**src/rtl/sqrt_arbiter_if.sv**
```systemverilog
// sqrt_arbiter_if: requester bus plus shared sqrt-core handshake for sqrt_arbiter
interface sqrt_arbiter_if #(
   parameter int NPORT = 4,
   parameter int W     = 8
);
   logic [NPORT-1:0]         req_i;
   logic [NPORT*W-1:0]       x_bi;
   logic [NPORT-1:0]         ready_o;
   logic [NPORT-1:0]         done_o;
   logic [W-1:0]             y_bo;
   logic [$clog2(NPORT)-1:0] grant_bo;
   logic                     busy_o;
   logic                     sq_start_o;
   logic [W-1:0]             sq_x_bo;
   logic                     sq_busy_i;
   logic [W-1:0]             sq_y_bi;
   modport master (
      output req_i, x_bi, sq_busy_i, sq_y_bi,
      input  ready_o, done_o, y_bo, grant_bo, busy_o, sq_start_o, sq_x_bo
   );
   modport slave (
      input  req_i, x_bi, sq_busy_i, sq_y_bi,
      output ready_o, done_o, y_bo, grant_bo, busy_o, sq_start_o, sq_x_bo
   );
endinterface

```
**src/rtl/sqrt_arbiter.sv**
```systemverilog
// sqrt_arbiter: round-robin sharing of one sqrt core among NPORT pulse-driven requesters
module sqrt_arbiter #(
   parameter int NPORT = 4,
   parameter int W     = 8
) (
   input logic            clk_i,
   input logic            rst_i,
   sqrt_arbiter_if.slave  bus
);
   localparam int PW = $clog2(NPORT);
   typedef enum logic [2:0] {IDLE, ISSUE, WAIT_BUSY, WAIT_DONE, RESP} state_t;
   state_t           state;
   logic [NPORT-1:0] pending;
   logic [NPORT-1:0] done;
   logic [W-1:0]     hold [NPORT];
   logic [PW-1:0]    last_grant;
   logic [PW-1:0]    grant;
   logic [PW-1:0]    sel;
   logic [W-1:0]     y;
   logic [W-1:0]     sq_x;
   logic             busy;
   logic             sq_start;
   logic [2:0]       tmo;
   // descending scan so the last hit is the first pending port after last_grant
   always_comb begin
      sel = last_grant;
      for (int i = NPORT; i >= 1; i--)
         if (pending[PW'((int'(last_grant) + i) % NPORT)]) sel = PW'((int'(last_grant) + i) % NPORT);
   end
   always_ff @(posedge clk_i or negedge rst_i) begin
      if (!rst_i) begin
         state      <= IDLE;
         pending    <= '0;
         for (int k = 0; k < NPORT; k++) hold[k] <= '0;
         last_grant <= PW'(NPORT - 1);
         grant      <= '0;
         y          <= '0;
         sq_x       <= '0;
         sq_start   <= 1'b0;
         done       <= '0;
         busy       <= 1'b0;
         tmo        <= '0;
      end else begin
         for (int k = 0; k < NPORT; k++)
            if (bus.req_i[k] && !pending[k]) begin
               pending[k] <= 1'b1;
               hold[k]    <= bus.x_bi[k*W +: W];
            end
         case (state)
            IDLE: if (|pending) begin
               grant    <= sel;
               sq_x     <= hold[sel];
               sq_start <= 1'b1;
               busy     <= 1'b1;
               state    <= ISSUE;
            end
            ISSUE: begin
               sq_start <= 1'b0;
               tmo      <= bus.sq_busy_i ? 3'd0 : 3'd1;
               state    <= WAIT_BUSY;
            end
            // the ISSUE cycle counts toward the 8 idle-busy cycles
            WAIT_BUSY: begin
               tmo <= tmo + 3'd1;
               if (bus.sq_busy_i || tmo == 3'd7) state <= WAIT_DONE;
            end
            WAIT_DONE: if (!bus.sq_busy_i) begin
               y     <= bus.sq_y_bi;
               done  <= NPORT'(1) << grant;
               state <= RESP;
            end
            RESP: begin
               done           <= '0;
               pending[grant] <= 1'b0;
               last_grant     <= grant;
               busy           <= 1'b0;
               state          <= IDLE;
            end
            default: state <= IDLE;
         endcase
      end
   end
   assign bus.ready_o    = ~pending;
   assign bus.done_o     = done;
   assign bus.y_bo       = y;
   assign bus.grant_bo   = grant;
   assign bus.busy_o     = busy;
   assign bus.sq_start_o = sq_start;
   assign bus.sq_x_bo    = sq_x;
endmodule

```
**src/flat_wrapper.sv**
```systemverilog
// flat-port wrapper written by rule: the top's interface ports become plain ports
module sqrt_arbiter_flat 
#(
   parameter int NPORT = 4,
   parameter int W     = 8
)
  (clk_i, rst_i, bus_req_i, bus_x_bi, bus_sq_busy_i, bus_sq_y_bi, bus_ready_o, bus_done_o, bus_y_bo, bus_grant_bo, bus_busy_o, bus_sq_start_o, bus_sq_x_bo);
  sqrt_arbiter_if #(.NPORT(NPORT), .W(W)) bus_i ();
  input logic clk_i;
  input logic rst_i;
  input wire logic [$bits(bus_i.req_i)-1:0] bus_req_i;
  input wire logic [$bits(bus_i.x_bi)-1:0] bus_x_bi;
  input wire logic [$bits(bus_i.sq_busy_i)-1:0] bus_sq_busy_i;
  input wire logic [$bits(bus_i.sq_y_bi)-1:0] bus_sq_y_bi;
  output wire logic [$bits(bus_i.ready_o)-1:0] bus_ready_o;
  output wire logic [$bits(bus_i.done_o)-1:0] bus_done_o;
  output wire logic [$bits(bus_i.y_bo)-1:0] bus_y_bo;
  output wire logic [$bits(bus_i.grant_bo)-1:0] bus_grant_bo;
  output wire logic [$bits(bus_i.busy_o)-1:0] bus_busy_o;
  output wire logic [$bits(bus_i.sq_start_o)-1:0] bus_sq_start_o;
  output wire logic [$bits(bus_i.sq_x_bo)-1:0] bus_sq_x_bo;
  assign bus_i.req_i = bus_req_i;
  assign bus_i.x_bi = bus_x_bi;
  assign bus_i.sq_busy_i = bus_sq_busy_i;
  assign bus_i.sq_y_bi = bus_sq_y_bi;
  assign bus_ready_o = bus_i.ready_o;
  assign bus_done_o = bus_i.done_o;
  assign bus_y_bo = bus_i.y_bo;
  assign bus_grant_bo = bus_i.grant_bo;
  assign bus_busy_o = bus_i.busy_o;
  assign bus_sq_start_o = bus_i.sq_start_o;
  assign bus_sq_x_bo = bus_i.sq_x_bo;
  sqrt_arbiter #(.NPORT(NPORT), .W(W)) u_core (.clk_i(clk_i), .rst_i(rst_i), .bus(bus_i));
endmodule
```
**config.mk**
```make
export PLATFORM = asap7
export DESIGN_NAME = sqrt_arbiter_flat
export DESIGN_NICKNAME = d
export VERILOG_FILES = /design/src/rtl/sqrt_arbiter_if.sv /design/src/rtl/sqrt_arbiter.sv /design/src/flat_wrapper.sv
export SDC_FILE = /design/constraint.sdc
export NUM_CORES = 1
export LEC_CHECK = 0
export ABC_CLOCK_PERIOD_IN_PS = 450
export BUFFER_PORTS_ARGS = -buffer_cell BUFx2_ASAP7_75t_R
export CAP_MARGIN = 20
export CORE_MARGIN = 0.75
export CORE_UTILIZATION = 51
export CORNER = WC
export DETAILED_ROUTE_END_ITERATION = 10
export GPL_ROUTABILITY_DRIVEN = 0
export HOLD_SLACK_MARGIN = 8.0
export PLACE_DENSITY = 0.82
export SLEW_MARGIN = 40
export SYNTH_ARGS = -nofsm -noshare
export SYNTH_HDL_FRONTEND = slang
export SYNTH_SLANG_ARGS = --single-unit
```
**constraint.sdc**
```tcl
# times in ps, capacitances in fF
create_clock -name clk_i -period 450 [get_ports clk_i]
set_clock_uncertainty 5 [all_clocks]
set_input_delay 90 -clock clk_i [delete_from_list [all_inputs] [get_ports clk_i]]
set_output_delay 90 -clock clk_i [all_outputs]
set_load 5 [all_outputs]
```
==> metrics.md, run 1 <==
| Metric | Value |
|---|---|
| Status | completed |
| Critical path class | reg2reg |
| Simple logic cell fraction of the synthesized area | 16.2% |
| Register area | 25.8 µm² |
| Fin crit share | 97.4% |
| Finish-stage setup viols | 0 |
| Most frequent cells after synthesis | DFFASRHQNx1, INVx1, NAND2x1, OA21x2, AO21x1 |
| Pwr/cell area | 10800 mW/mm² |
| R2R depth | 6 |
| Worst rel slew slack | 59.7% |
| Clock-pin slew on the worst setup and hold paths | 50 ps |
| Timing endpoint of the critical path | u_core.bus.sq_x_bo[6] |
| Full die area | 135 µm² |
| VDD IR-drop max | 4.89 mV |
| Share of cells above drive strength 1 | 42.5% |
| Non-filler instance count after layout | 615 |
| Final hold viol count | 0 |
| Measured slew at the worst slew-check pin | 129 ps |
| Area grow syn2layout | 28.6% |
| Sequential share of power | 37.0% |
| Critical path startpoint | u_core.pending[3] |
| Post-route setup TNS | 0 ps |
| TritonCTS Buffers | 9 |
| Crit path DAT | 501 ps |
| Post-synthesis sequential area ratio | 49.2% |
| Max Clock Freq | 2.28 GHz |
| WP data required | 513 ps |
| Residual DRC count | 0 |
| Post-synthesis async set-or-reset flop share | 100% |
| Share of the synthesized area in the top cell type | 49.2% |
| Synth warn | 1 |
| Number of global-route vias before repair | 3479 |
| Area fraction in compound gates after synthesis | 26.9% |
| Comb pwr share | 50.9% |
| Drt wl/cell | 1.70 µm |
| Cell with the most instances after synthesis | DFFASRHQNx1 |
| Hold slack | 16.9 ps |
| IO buf count | 74 |
| Reg-to-reg slack, setup | 11 ps |
| XOR/XNOR Fraction of Synth Area | 0% |
| HP Class | in2reg |
| CTS Sinks | 68 |
| GRT overflow | 0 |
| Clock share of power | 12.1% |
| Cells after synthesis | 346 |
| Switch share | 39.5% |
| Critical Path Sink Type | flop |
| Sw power | 0.000287 W |
| Pins Over Slew Limit | 0 |
| Core Rows | 37 |
| Synth unique cells | 33 |
| DR pass1 iterations | 3 |
| Dominant synthesized flop cell | DFFASRHQNx1 |
| R2R Path Start | u_core.pending[3] |
| ANT cells | 0 |
| Core Box Area | 101 µm² |
| Multi-input gate area | 22.6 µm² |
| Fillers | 538 |
| Crit path max fanout | 6 |
| DRT antenna net count | 0 |
| Int Pwr | 0.000439 W |
| First-pass GRT wire length | 1.61 mm |
| Hpwl dp | 781 µm |
| Total wire length | 1.05 mm |
| Vias/cell | 6.43 |
| Synthesized area per cell | 0.152 µm² |
| CP startpoint kind | flop |
| Leak | 654 nW |
| Dominant cell type by area after synthesis | DFFASRHQNx1 |
| CTS tree | done |
| Root buf cell | BUFx2 |
| Mapped Area | 52.4 µm² |
| Largest family of logic cells by synthesized area | compound AO/OA/AOI/OAI gates |
| Top post-synthesis cells by area | DFFASRHQNx1, OA21x2, NAND2x1 |
| Gr usage total | 9.33% |
| Adder-Cell Fraction of Synth Area | 0% |
| Worst r2r dst | u_core.bus.sq_x_bo[6] |
| Deepest clock path buffer count | 2 |
| Nets | 583 |
| Total number of vias | 3952 |
| Die Y | 11.6 µm |
| Initial DRC count | 125 |
| H-tree depth | 3 |
| Largest net degree at the start of global routing | 40 |
| I/O pins | 75 |
| Starting Density | 52.0% |
| Skew-Pair Late Insertion Delay | 96 ps |
| Seq cells post-synth | 68 |
| Placed cells | 561 |
| Max-cap violation count | 0 |
| Fin crit period | 439 ps |
| RSZ-0062 raised after global routing | false |
| Die span in x | 11.6 µm |
[metrics by stage]
step | instance area (µm²) | total power [W] | util (%) | worst slack [ps]
floorplan | 55.5 | 0.000566 | - | -4.28
global placement | 62.8 | 0.000624 | 62.2 | 22.8
detailed placement | 62.8 | 0.000631 | 62.2 | 11.7
CTS | 64.4 | 0.000716 | 63.8 | 6.40
global route | 67.4 | 0.000751 | 66.8 | 5.47
finish | 67.4 | 0.000726 | 66.8 | 11.5
[sequential cells by signal, indices dropped and copies added, names as in the netlist]
name                   flops
u_core.bus.sq_start_o      1
u_core.state               3
u_core.bus.sq_x_bo         8
u_core.bus.grant_bo        2
u_core.bus.done_o          4
u_core.bus.y_bo            8
u_core.last_grant          2
u_core.tmo                 3
u_core.hold               32
u_core.pending             4
u_core.bus.busy_o          1
[power by group through the flow]
stage | sequential, W | combinational (W) | clock, W
floorplan | 0.000260 | 0.000306 | 0
global placement | 0.000274 | 0.000350 | 0
detailed placement | 0.000275 | 0.000356 | 0
CTS | 0.000271 | 0.000357 | 0.0000888
global route | 0.000272 | 0.000386 | 0.0000937
finish | 0.000268 | 0.000369 | 0.0000881
[worst min path at each step]
stage | to | slack, ps | depth (start not counted) | from
3_5_place_dp | u_core.bus.done_o[2] | 94 | 2 | u_core.bus.done_o[2]
3_3_place_gp | u_core.bus.done_o[2] | 92 | 2 | u_core.bus.done_o[2]
4_1_cts | u_core.hold[3] | 11 | 2 | bus_x_bi[27]
2_1_floorplan | u_core.last_grant[0] | 42 | 0 | rst_i
5_1_grt | u_core.hold[17] | 8 | 2 | bus_x_bi[9]
6_report | u_core.hold[17] | 17 | 2 | bus_x_bi[9]
[routing by layer]
metal | wire length, µm | up-vias | part of all wire (%) | GRT usage (%)
M1 | - | 1492 | - | -
M4 | 104 | 58 | 9.9 | 2.07
M3 | 517 | 249 | 49 | 17.7
M5 | 49 | 0 | 4.7 | 4.14
M7 | 0 | - | 0 | 0
M2 | 377 | 2153 | 36 | 22.3
M6 | 0 | 0 | 0 | 0
[area by class of cell]
class	count	share of cell area, %
timing repair buffer	135	15.4
tie	68	4.41
sequential	68	38.2
inverter	44	2.88
tap	74	3.20
clock buffer	16	2.27
multi-input combinational	210	33.6
[worst max-delay path: stages (launching register included)]
cell and delay (ps):
DFFASRHQNx1 136, BUFx3 58, OAI21x1 22, AO21x1 45, AND3x1 59, OA211x2 46, AO221x1 38
[what timing repair did]
| action | CTS | global route |
|---|---|---|
| endpoints found under the hold margin | 1 | 29 |
| hold buffers | 1 | 28 |
| gates resized for setup | 0 | 1 |
| setup buffers | 0 | 7 |
| setup endpoints to repair | 0 | 9 |
[cell usage in the layout (no fill, tap or decap)]
cell type | Yosys | final
AO211x2 | 3 | 3
AO22x1 | 2 | 2
OR2x2 | 6 | 6
BUFx12 | 0 | 2
BUFx3 | 4 | 2
INVx1 | 43 | 43
BUFx8 | 0 | 1
NOR2x1 | 6 | 6
AO32x1 | 3 | 3
OAI21x1 | 9 | 9
AOI211x1 | 1 | 1
OR3x1 | 9 | 9
OA21x2 | 42 | 42
INVx2 | 1 | 1
AOI22x1 | 4 | 4
AND3x1 | 8 | 8
AND2x2 | 13 | 13
BUFx6f | 5 | 3
AND4x1 | 2 | 2
OAI22x1 | 1 | 1
AO21x1 | 21 | 21
DFFASRHQNx1 | 68 | 68
BUFx2 | 14 | 141
AO221x1 | 8 | 8
BUFx10 | 0 | 2
OA22x2 | 1 | 1
OR4x1 | 2 | 2
NAND2x1 | 42 | 41
OA211x2 | 9 | 9
NAND3x1 | 3 | 3
AO31x2 | 1 | 1
AOI221x1 | 8 | 8
AOI21x1 | 4 | 4
NAND2x2 | 1 | 2
TIEHIx1 | 1 | 68
AND4x2 | 1 | 1
[kinds of logic (layout without fill, tap and decap cells)]
logic type | Yosys count | count (layout)
flip-flops | 68 | 68
AND/OR/NAND/NOR | 93 | 93
buffers and inverters | 67 | 195
AO/OA/AOI/OAI | 117 | 117
other | 1 | 68
Note: power is estimated with default switching activity, not from simulation.
==> run 2, diff against run 1 <==
Settings changed: PLACE_DENSITY 0.82 to 0.75.
==> run 2 against run 1 <==
Effect of this change: power decreased by 0.25%; highest routed layer unchanged; first-iteration DRC count decreased by 34%; sequential cell count unchanged; worst setup slack improved by 3.3 ps.
==> metrics.md, run 2 (synthesis results as in run 1) <==
| Metric | Value |
|---|---|
| Die span in x | 11.6 µm |
| Max reg flops | 32 |
| Commonest non-fill, non-tap cells in the layout | BUFx2, DFFASRHQNx1, TIEHIx1, INVx1, OA21x2 |
| Vias/cell | 6.41 |
| Hold wc startpoint | bus_req_i[3] |
| Non-filler instance count after layout | 599 |
| Setup WS pre-CTS | 27.3 ps |
| GRT overflow | 0 |
| Max Clock Freq | 2.30 GHz |
| Reg with most FFs | u_core.hold |
| TritonCTS Buffers | 9 |
| Max incr delay on CP | 128 ps |
| Crit path max fanout | 6 |
| Critical path class | reg2reg |
| VDD IR-drop max | 4.81 mV |
| Reg-to-reg slack, setup | 15 ps |
| Wire length on M4 | 97 µm |
| Nets | 568 |
| RSZ-0062 raised after global routing | false |
| Crit path cell chain | BUFx2 -> AND4x2 -> OR2x2 -> AO31x2 -> AOI221x1 -> AO221x1 |
| WL M3 | 499 µm |
| Critical-path top delay cell | DFFASRHQNx1 |
| Leak | 632 nW |
| Share of cells above drive strength 1 | 40.8% |
| Total wire length | 1.03 mm |
| Root buf cell | BUFx2 |
| Status | completed |
| Gr usage total | 9.50% |
| WP buf/inv | 1 |
| DRT M2 WL | 398 µm |
| CTS Sinks | 68 |
| Most common cell after layout, fill and taps aside | BUFx2 |
| Top Family by Delay on Critical Path | compound AO/OA/AOI/OAI gates |
| Hpwl dp | 784 µm |
| Clock-pin slew on the worst setup and hold paths | 46 ps |
| Critical path startpoint | u_core.pending[1] |
| I/O pins | 75 |
| Die Y | 11.6 µm |
| Max-cap violation count | 0 |
| First-pass GRT wire length | 1.65 mm |
| Drt wl/cell | 1.72 µm |
| DR pass1 iterations | 3 |
| Pwr/cell area | 11000 mW/mm² |
| Pins Over Slew Limit | 0 |
| Fin crit share | 96.7% |
| IO buf count | 74 |
| CTS tree | done |
| Core Rows | 37 |
| Setup slack after layout | 14.8 ps |
| Final hold viol count | 0 |
| Finish-stage setup viols | 0 |
| Residual DRC count | 0 |
| Starting Density | 52.0% |
| CP startpoint kind | flop |
| Core Box Area | 101 µm² |
| Largest net degree at the start of global routing | 37 |
| WP data required | 531 ps |
| DRT antenna net count | 0 |
| Initial DRC count | 83 |
| Total number of vias | 3841 |
| Core Util, Final | 65.5% |
| Area grow syn2layout | 26.0% |
| H-tree depth | 3 |
| Measured slew at the worst slew-check pin | 169 ps |
| Crit path DAT | 516 ps |
| Critical Path Sink Type | flop |
| HP Class | in2reg |
| Placed cells | 561 |
| Deepest clock path buffer count | 2 |
| ANT cells | 0 |
| Worst rel slew slack | 47.2% |
| Number of global-route vias before repair | 3537 |
| R2R Path Start | u_core.pending[1] |
| Skew-Pair Late Insertion Delay | 95 ps |
| Full die area | 135 µm² |
| Total chip power | 0.000724 W |
| Fin crit period | 435 ps |
==> run 2: cell count changes in the layout (fill, tap and decap cells not counted) <==
cell,delta
BUFx2,-16
BUFx6f,-1
BUFx12,-2
BUFx8,+3
BUFx5,+1
BUFx10,-1
==> run 2: worst paths after layout <==
| path | cells after the start | end |
|---|---|---|
| max | 6 | u_core.bus.sq_x_bo[4] |
| min | 3 | u_core.pending[3] |
| max reg2reg | 6 | u_core.bus.sq_x_bo[4] |
| min reg2reg | 2 | u_core.bus.done_o[1] |
| max in group asynchronous | 3 | u_core.bus.sq_x_bo[6] |
| min in group asynchronous | 2 | u_core.bus.y_bo[3] |
==> run 2: stage by stage <==
stage | TNS (ps) | area, µm² | hold WS (ps)
after CTS | 0 | 64.5 | 12.0
after floorplan | -31.5 | 55.5 | 42.2
after detailed placement | 0 | 62.8 | 94.4
final | 0 | 66.1 | 16.3
after global routing | 0 | 66.1 | 8.15
after global placement | 0 | 62.8 | 92.6
==> run 2: power by group <==
part | switching, W | internal [W]
logic | 0.000198 | 0.000167
clock network | 0.0000451 | 0.0000479
registers | 0.0000414 | 0.000225
==> run 2: worst min-delay path: stages <==
cell and delay (ps):
BUFx2 25, INVx1 13, AOI22x1 14
==> run 2: layout make-up <==
cell class / instances / area, µm²
sequential: 68 / 25.8
tie: 68 / 2.97
timing repair buffer: 120 / 8.97
inverter: 44 / 1.94
fill: 574 / 34.8
multi-input combinational: 210 / 22.6
clock buffer: 15 / 1.63
tap: 74 / 2.16
==> run 2: metal layers <==
layer | track usage (%) | up-vias | share of wire (%)
M7 | 0 | - | 0
M6 | 0 | 0 | 0
M5 | 3.04 | 0 | 3.2
M4 | 3.22 | 53 | 9.4
M3 | 18.0 | 213 | 48
M2 | 22.8 | 2114 | 39
M1 | - | 1461 | -
==> run 2: timing repair <==
item	in CTS	in global routing
hold buffers	1	19
setup endpoints to repair	0	2
endpoints found under the hold margin	12	19
setup buffers	0	3
resized for setup	0	0
==> run 3, diff against run 2 <==
Settings changed: CELL_PAD_IN_SITES_DETAIL_PLACEMENT set to 1, CELL_PAD_IN_SITES_GLOBAL_PLACEMENT set to 1, CORE_UTILIZATION 51 to 45, HOLD_SLACK_MARGIN 8.0 to 12.0, PLACE_DENSITY 0.75 to not set, PLACE_DENSITY_LB_ADDON set to 0.1.
==> run 3 against run 2 <==
Effect of this change: sequential share of layout area increased by 0.96 points; global-route usage decreased by 0.19 points; sequential cell count unchanged; final cell count decreased by 3.2%; register-to-register slack improved by 8 ps; critical path type is now reg2out; via count decreased by 2.8%; die area increased by 12%; power decreased by 0.81%.
==> metrics.md, run 3 (synthesis results as in run 1) <==
| Metric | Value |
|---|---|
| Status | completed |
| Comb pwr share | 49.7% |
| Worst rel slew slack | 52.4% |
| Starting Density | 46.3% |
| Largest net degree at the start of global routing | 31 |
| Leak | 609 nW |
| Full die area | 151 µm² |
| Crit path max fanout | 9 |
| RSZ-0062 raised after global routing | false |
| Skew-Pair Late Insertion Delay | 90 ps |
| Area grow syn2layout | 23.0% |
| Switch share | 39.6% |
| Crit path cell chain | BUFx2 -> BUFx2 |
| Setup bufs post-CTS | 0 |
| Post-Place Cell Area | 62.9 µm² |
| First-pass GRT wire length | 1.77 mm |
| Critical Path Sink Type | primary output |
| Clock share of power | 12.7% |
| Max-cap violation count | 0 |
| WP data required | 355 ps |
| Reg with most FFs | u_core.hold |
| CP startpoint kind | flop |
| Fin crit share | 95.2% |
| Clock-pin slew on the worst setup and hold paths | 31 ps |
| Pwr/cell area | 11100 mW/mm² |
| Most common cell after layout, fill and taps aside | BUFx2 |
| Setup slack after layout | 21.6 ps |
| CTS tree | done |
| Pins Over Slew Limit | 0 |
| Gr usage total | 9.30% |
| Residual DRC count | 0 |
| I/O pins | 75 |
| Hpwl dp | 859 µm |
| DRT antenna net count | 0 |
| CTS Sinks | 68 |
| Critical-path top delay cell | DFFASRHQNx1 |
| Fin crit period | 428 ps |
| DRT M2 WL | 444 µm |
| GRT overflow | 0 |
| IO buf count | 74 |
| Share of cells above drive strength 1 | 38.0% |
| Wire length on M4 | 80 µm |
| Fin area | 64.5 µm² |
| Register area | 25.8 µm² |
| Commonest non-fill, non-tap cells in the layout | BUFx2, DFFASRHQNx1, TIEHIx1, INVx1, OA21x2 |
| Measured slew at the worst slew-check pin | 152 ps |
| Fillers | 860 |
| Root buf cell | BUFx4 |
| Initial DRC count | 98 |
| DR pass1 iterations | 4 |
| Top layer in use | M5 |
| Max Clock Freq | 2.33 GHz |
| Nets | 546 |
| Int Pwr | 0.000433 W |
| CTS Hold Buffers Added | 1 |
| Core Util, Final | 57.0% |
| TritonCTS Buffers | 9 |
| Die span in x | 12.3 µm |
| WL M3 | 535 µm |
| H-tree depth | 3 |
| Core Box Area | 113 µm² |
| Crit path DAT | 333 ps |
| Total number of vias | 3733 |
| Hold slack | 25.2 ps |
| Sw power | 0.000284 W |
| Final hold viol count | 0 |
| Deepest clock path buffer count | 2 |
| Most frequent CP cell | BUFx2 |
| Sequential share of power | 37.6% |
| Drt wl/cell | 1.90 µm |
| PostCTS Resize Cnt | 0 |
| Die Y | 12.3 µm |
| Core Rows | 39 |
| ANT cells | 0 |
| Critical path class | reg2out |
| HP Class | in2reg |
| Number of global-route vias before repair | 3617 |
| Max incr delay on CP | 123 ps |
| Finish-stage setup viols | 0 |
| Max reg flops | 32 |
| VDD IR-drop max | 5.76 mV |
| Total wire length | 1.10 mm |
| Setup WS pre-CTS | 26.3 ps |
| Multi-input gate area | 22.6 µm² |
| Vias/cell | 6.44 |
[run 3: power by group through the flow]
stage,combinational (W),clock (W),sequential [W]
5_1_grt,0.000376,0.0000969,0.000274
3_3_place_gp,0.000353,0,0.000273
3_5_place_dp,0.000358,0,0.000274
6_report,0.000357,0.0000911,0.000270
4_1_cts,0.000359,0.0000928,0.000270
2_1_floorplan,0.000306,0,0.000260
[run 3: per-stage QoR]
stage | TNS, ps | power [W] | instances
6_report | 0 | 0.000718 | 580
5_1_grt | 0 | 0.000747 | 580
4_1_cts | 0 | 0.000723 | 580
3_5_place_dp | 0 | 0.000632 | 565
3_3_place_gp | 0 | 0.000626 | 565
2_1_floorplan | -31.5 | 0.000566 | 413
[run 3: cell type report]
type,count,share of cell area (%)
Multi-Input combinational cell,210,35.1
Sequential cell,68,40.0
Timing Repair Buffer,98,11.4
Clock inverter,1,0.136
Inverter,44,3.01
Clock buffer,13,2.24
Tie cell,68,4.61
Tap cell,78,3.53
[run 3: worst max-delay path, delay by kind of cell, from the launching register on]
| family | cells | cell delay [ps] |
|---|---|---|
| buffers and inverters | 2 | 121 |
| flip-flops | 1 | 123 |
[run 3: path summary, 6_finish.rpt]
kind                                      start                      to  slack [ps]  depth (start not counted)
min in group asynchronous                 rst_i         u_core.hold[20]          33                          2
max reg2reg                   u_core.pending[2]   u_core.bus.sq_x_bo[2]          23                          6
max in group asynchronous                 rst_i  u_core.bus.grant_bo[0]         286                          3
min reg2reg                u_core.bus.done_o[2]    u_core.bus.done_o[2]          94                          2
max                           u_core.pending[0]          bus_ready_o[0]          22                          2
min                                bus_req_i[3]       u_core.pending[3]          25                          3
[run 3: per-layer routing]
| metal | track usage, % | vias up |
|---|---|---|
| M1 | - | 1416 |
| M2 | 22.3 | 2087 |
| M3 | 17.9 | 178 |
| M4 | 2.45 | 52 |
| M5 | 3.25 | 0 |
| M6 | 0 | 0 |
| M7 | 0 | - |
